**src/rtl/uart_rx_fifo.sv**
```systemverilog
// uart_rx_fifo: receive-side byte buffer behind the UART receiver core.
// Edge-detects rxDone/rxErr, queues received bytes in a circular FIFO with
// first-word fall-through output, tracks a sticky overflow flag and a
// saturating error counter. A synchronous clear flushes everything.
module uart_rx_fifo #(
  parameter int Depth         = 8,
  parameter int ErrCountWidth = 8
) (
  input  logic                     clk,
  input  logic                     nReset,
  input  logic [7:0]               rxData,
  input  logic                     rxDone,
  input  logic                     rxErr,
  input  logic                     clear,
  output logic [7:0]               outData,
  output logic                     outValid,
  input  logic                     outReady,
  output logic [$clog2(Depth):0]   count,
  output logic                     overflow,
  output logic [ErrCountWidth-1:0] errCount
);

  localparam int PW = $clog2(Depth);
  localparam int CW = PW + 1;

  logic                     done_q, err_q;
  logic                     pend_q, pend_d;
  logic [PW-1:0]            wr_ptr_q, wr_ptr_d;
  logic [PW-1:0]            rd_ptr_q, rd_ptr_d;
  logic [CW-1:0]            cnt_q, cnt_d;
  logic                     ovf_q, ovf_d;
  logic [ErrCountWidth-1:0] ecnt_q, ecnt_d;
  logic [7:0]               mem [Depth];

  logic push_ev, err_ev, full, pop, wr_en;

  // Rising-edge events; a held-high input produces a single event.
  assign push_ev = rxDone & ~done_q;
  assign err_ev  = rxErr & ~err_q;

  assign full  = (cnt_q == CW'(Depth));
  assign pop   = outValid & outReady;
  // A pending byte is written unless clear wins or the FIFO is full with no
  // pop freeing a slot in the same cycle.
  assign wr_en = pend_q & ~clear & (~full | pop);

  assign outValid = (cnt_q != '0);
  assign outData  = outValid ? mem[rd_ptr_q] : 8'h00;
  assign count    = cnt_q;
  assign overflow = ovf_q;
  assign errCount = ecnt_q;

  // Next-state for pointers, occupancy, flags; clear overrides everything.
  always_comb begin
    pend_d   = push_ev & ~clear;
    wr_ptr_d = wr_ptr_q;
    rd_ptr_d = rd_ptr_q;
    cnt_d    = cnt_q;
    ovf_d    = ovf_q;
    ecnt_d   = ecnt_q;
    if (clear) begin
      wr_ptr_d = '0;
      rd_ptr_d = '0;
      cnt_d    = '0;
      ovf_d    = 1'b0;
      ecnt_d   = '0;
    end else begin
      if (wr_en) wr_ptr_d = wr_ptr_q + PW'(1);
      if (pop)   rd_ptr_d = rd_ptr_q + PW'(1);
      case ({wr_en, pop})
        2'b10:   cnt_d = cnt_q + CW'(1);
        2'b01:   cnt_d = cnt_q - CW'(1);
        default: cnt_d = cnt_q;
      endcase
      if (pend_q && full && !pop) ovf_d = 1'b1;
      if (err_ev && (ecnt_q != '1)) ecnt_d = ecnt_q + ErrCountWidth'(1);
    end
  end

  // Control state register; edge history keeps updating through clear.
  always_ff @(posedge clk or negedge nReset) begin
    if (!nReset) begin
      done_q   <= 1'b0;
      err_q    <= 1'b0;
      pend_q   <= 1'b0;
      wr_ptr_q <= '0;
      rd_ptr_q <= '0;
      cnt_q    <= '0;
      ovf_q    <= 1'b0;
      ecnt_q   <= '0;
    end else begin
      done_q   <= rxDone;
      err_q    <= rxErr;
      pend_q   <= pend_d;
      wr_ptr_q <= wr_ptr_d;
      rd_ptr_q <= rd_ptr_d;
      cnt_q    <= cnt_d;
      ovf_q    <= ovf_d;
      ecnt_q   <= ecnt_d;
    end
  end

  // Storage array; contents only matter where count says they are valid.
  always_ff @(posedge clk) begin
    if (wr_en) mem[wr_ptr_q] <= rxData;
  end

endmodule

```
**config.mk**
```make
export PLATFORM = asap7
export DESIGN_NAME = uart_rx_fifo
export DESIGN_NICKNAME = d
export VERILOG_FILES = /design/src/rtl/uart_rx_fifo.sv
export SDC_FILE = /design/constraint.sdc
export NUM_CORES = 1
export LEC_CHECK = 0
export BUFFER_PORTS_ARGS = -buffer_cell BUFx4_ASAP7_75t_R
export CAP_MARGIN = 0
export CORE_ASPECT_RATIO = 1.4
export CORE_MARGIN = 1
export CORE_UTILIZATION = 59
export CORNER = BC
export DETAILED_ROUTE_END_ITERATION = 10
export HOLD_SLACK_MARGIN = 2.0
export PLACE_DENSITY_LB_ADDON = 0.25
export REMOVE_ABC_BUFFERS = 1
export SYNTH_ARGS = -nofsm -noshare
export SYNTH_HDL_FRONTEND = slang
export SYNTH_SLANG_ARGS = --single-unit
export TNS_END_PERCENT = 10
```
**constraint.sdc**
```tcl
# times in ps, capacitances in fF
create_clock -name clk -period 360 [get_ports clk]
set_input_delay 36 -clock clk [delete_from_list [all_inputs] [get_ports clk]]
set_output_delay 36 -clock clk [all_outputs]
set_load 1 [all_outputs]
```
==> metrics.txt <==
MaxCap Viol Count 0; Die ar. 150 µm²; CTS Buf Count 9; CP max-delay cell DFFASRHQNx1; post-CTS setup buffers 0; Placed Cells 589; First-pass DRT Iterations 2; design area about 68 µm²; final cell count without fillers 610; peak supply drop 4.89 mV; hold buffers post-CTS 6; Startpoint Class flop; Synth-to-Final Area Change 10.9%; leakage 41.8 nW; Fin. Hold Viols 0; Overall Global Routing Usage 8.99%; Max clock buf depth 2; crit-path cells BUFx6f, NAND2x1, OA211x2, OR3x1, AND3x1, BUFx4; via count ~4100; Seq cells post-synth 86; Via density 6.66; I/O Pins 36; PD cells 14400 nW/µm²; Cell Area, Synth 61.5 µm²; layout cell share with drive strength beyond 1 25.5%; post-cts sizing count 0; Ys Warns 1; placement row count 44; die width 10.6 µm; Hold WS approximately 3.6 ps; final worst path period need 299 ps; nets roughly 530; CTS H-tree lvls 3; Die H around 14 µm; vias in the first global route 3829; outcome finished clean; overall routed net length around 1.0 mm; CP max stage delay between 80 and 90 ps; commonest cells after routing, fill and taps aside DFFHQNx1, NOR2x1, INVx1; Total Power approximately 0.99 mW; leading area contributor after synthesis DFFHQNx1; max-slew violation count 0; skew final 3.08 ps; routability congestion estimate roughly 0.55; number of remaining DRC errors 0; final HPWL from detailed placement approximately 700 µm; DR WL/cell 1.71 µm; Worst slew margin 63.1%; WL M3 550 µm; endpoints failing setup 0; Clock Latency Late Sink 48 ps; CP endpoint kind primary output; top post-synthesis cells by area DFFHQNx1, DFFASRHQNx1, NOR2x1, AO21x1, OA211x2; largest fanout on the critical path 26; Root Buffer BUFx4; DR WL M4 84 µm; f_max 3350 MHz; Arrival @ worst endpoint 263 ps; Synth Instances around 470; Hold Path Class primary input to async pin; register area share after synthesis 43.9%; RSZ-0062 raised after global routing no; CTS sink cnt 86; setup TNS 0 ps; first-pass GRT wire length 1.70 mm; Filler cells 533; most common library cell in the layout ignoring fill and taps DFFHQNx1; Worst EP required ~320 ps; fin crit share 82.9%; syn_area_per_cell 0.130 µm²; Core ar. 102 µm²; M2 Wirelength about 380 µm; Initial Util around three fifths; Placed Area 65.7 µm²; pin count of the biggest net entering global routing 27; Worst Max-Slew Pin Slew 118 ps; Routed Antenna Nets 0; total gr overflow 0; WS Path Type flop to primary output; clock-pin slew on the worst setup and hold paths 19 ps; share of the synthesized area in the top cell type 30.3%; PortBufs 35; Unique masters post-synth 32; CTS tree built; Antenna Cells 0; DR iter-0 viols between 80 and 90
==> area by class of cell <==
class	instances	area [µm²]	area share [%]
tie	22	0.962	1.41
tap	88	2.57	3.76
clock buffer	14	2.06	3.01
inverter	59	2.58	3.78
sequential	86	27.0	39.6
timing repair buffer	44	4.39	6.43
multi-input combinational	296	28.6	41.9
clock inverter	1	0.0729	0.107
==> worst paths after layout <==
kind                               end  slack (ps)   startpoint  cells after the start
max                         outData[0]          61  rd_ptr_q[0]                      6
min                        errCount[7]           4       nReset                      2
max reg2reg                  mem[5][7]         131     count[1]                      5
min reg2reg                     pend_q          39       done_q                      1
max in group asynchronous  rd_ptr_q[1]         342       nReset                      2
min in group clk             mem[2][0]          10    rxData[0]                      2
==> synthesized netlist by cell type (all sizes together) <==
master,n
AO221,1
OR4,3
AO21,62
NOR2,61
OA211,36
NAND2,47
NOR3,1
AND2,6
OA21,13
TIEHI,1
OAI21,3
AO32,1
AND5,1
XNOR2,6
OR2,4
NAND3,2
OR3,22
OR5,2
FA,1
DFFHQN,64
BUF,30
INV,59
AND3,22
DFFASRHQN,22
AND4,2
==> registers in the layout (all words and copies together), names as in the netlist <==
register,flops
rd_ptr_q,3
wr_ptr_q,3
overflow,1
errCount,8
err_q,1
count,4
mem,64
pend_q,1
done_q,1
==> metal layers <==
metal,part of all wire (%),GRT usage [%]
M5,2.5,2.77
M6,0,0
M4,8.0,3.09
M2,37,18.3
M7,0,0
M3,53,19.4
==> report_power, final <==
group	switching, mW	internal [mW]	leakage (nW)
clock network	0.120	0.149	1.82
registers	0.0394	0.368	10.6
logic	0.140	0.171	29.3
total	0.299	0.687	41.8
==> stage by stage <==
step                      util [%]  worst slack [ps]
after floorplan                  -              55.1
after global placement        64.4               119
after detailed placement      64.4               118
after CTS                     66.9              63.6
after global routing          66.9              53.6
final                         66.9              61.5
==> cells by family (layout without fill, tap and decap cells) <==
group / count (synthesis) / in the layout / share of synthesized area, %
AOI/OAI and AO/OA: 116 / 116 / 18.9
xor gates and xnor gates: 6 / 6 / 1.56
adders and majority gates: 1 / 1 / 0.332
buffers and inverters: 89 / 118 / 9.55
DFF: 86 / 86 / 43.9
other: 1 / 22 / 0.0711
and+or+nand+nor: 173 / 173 / 25.7
==> critical path: cells and delay by family (launching register included) <==
kind | cells | cell delay [ps]
buffers and inverters | 2 | 51
flip-flops | 1 | 86
AO/OA/AOI/OAI | 1 | 28
AND/OR/NAND/NOR | 3 | 42
No activity file was read; power rests on OpenSTA's default activity.
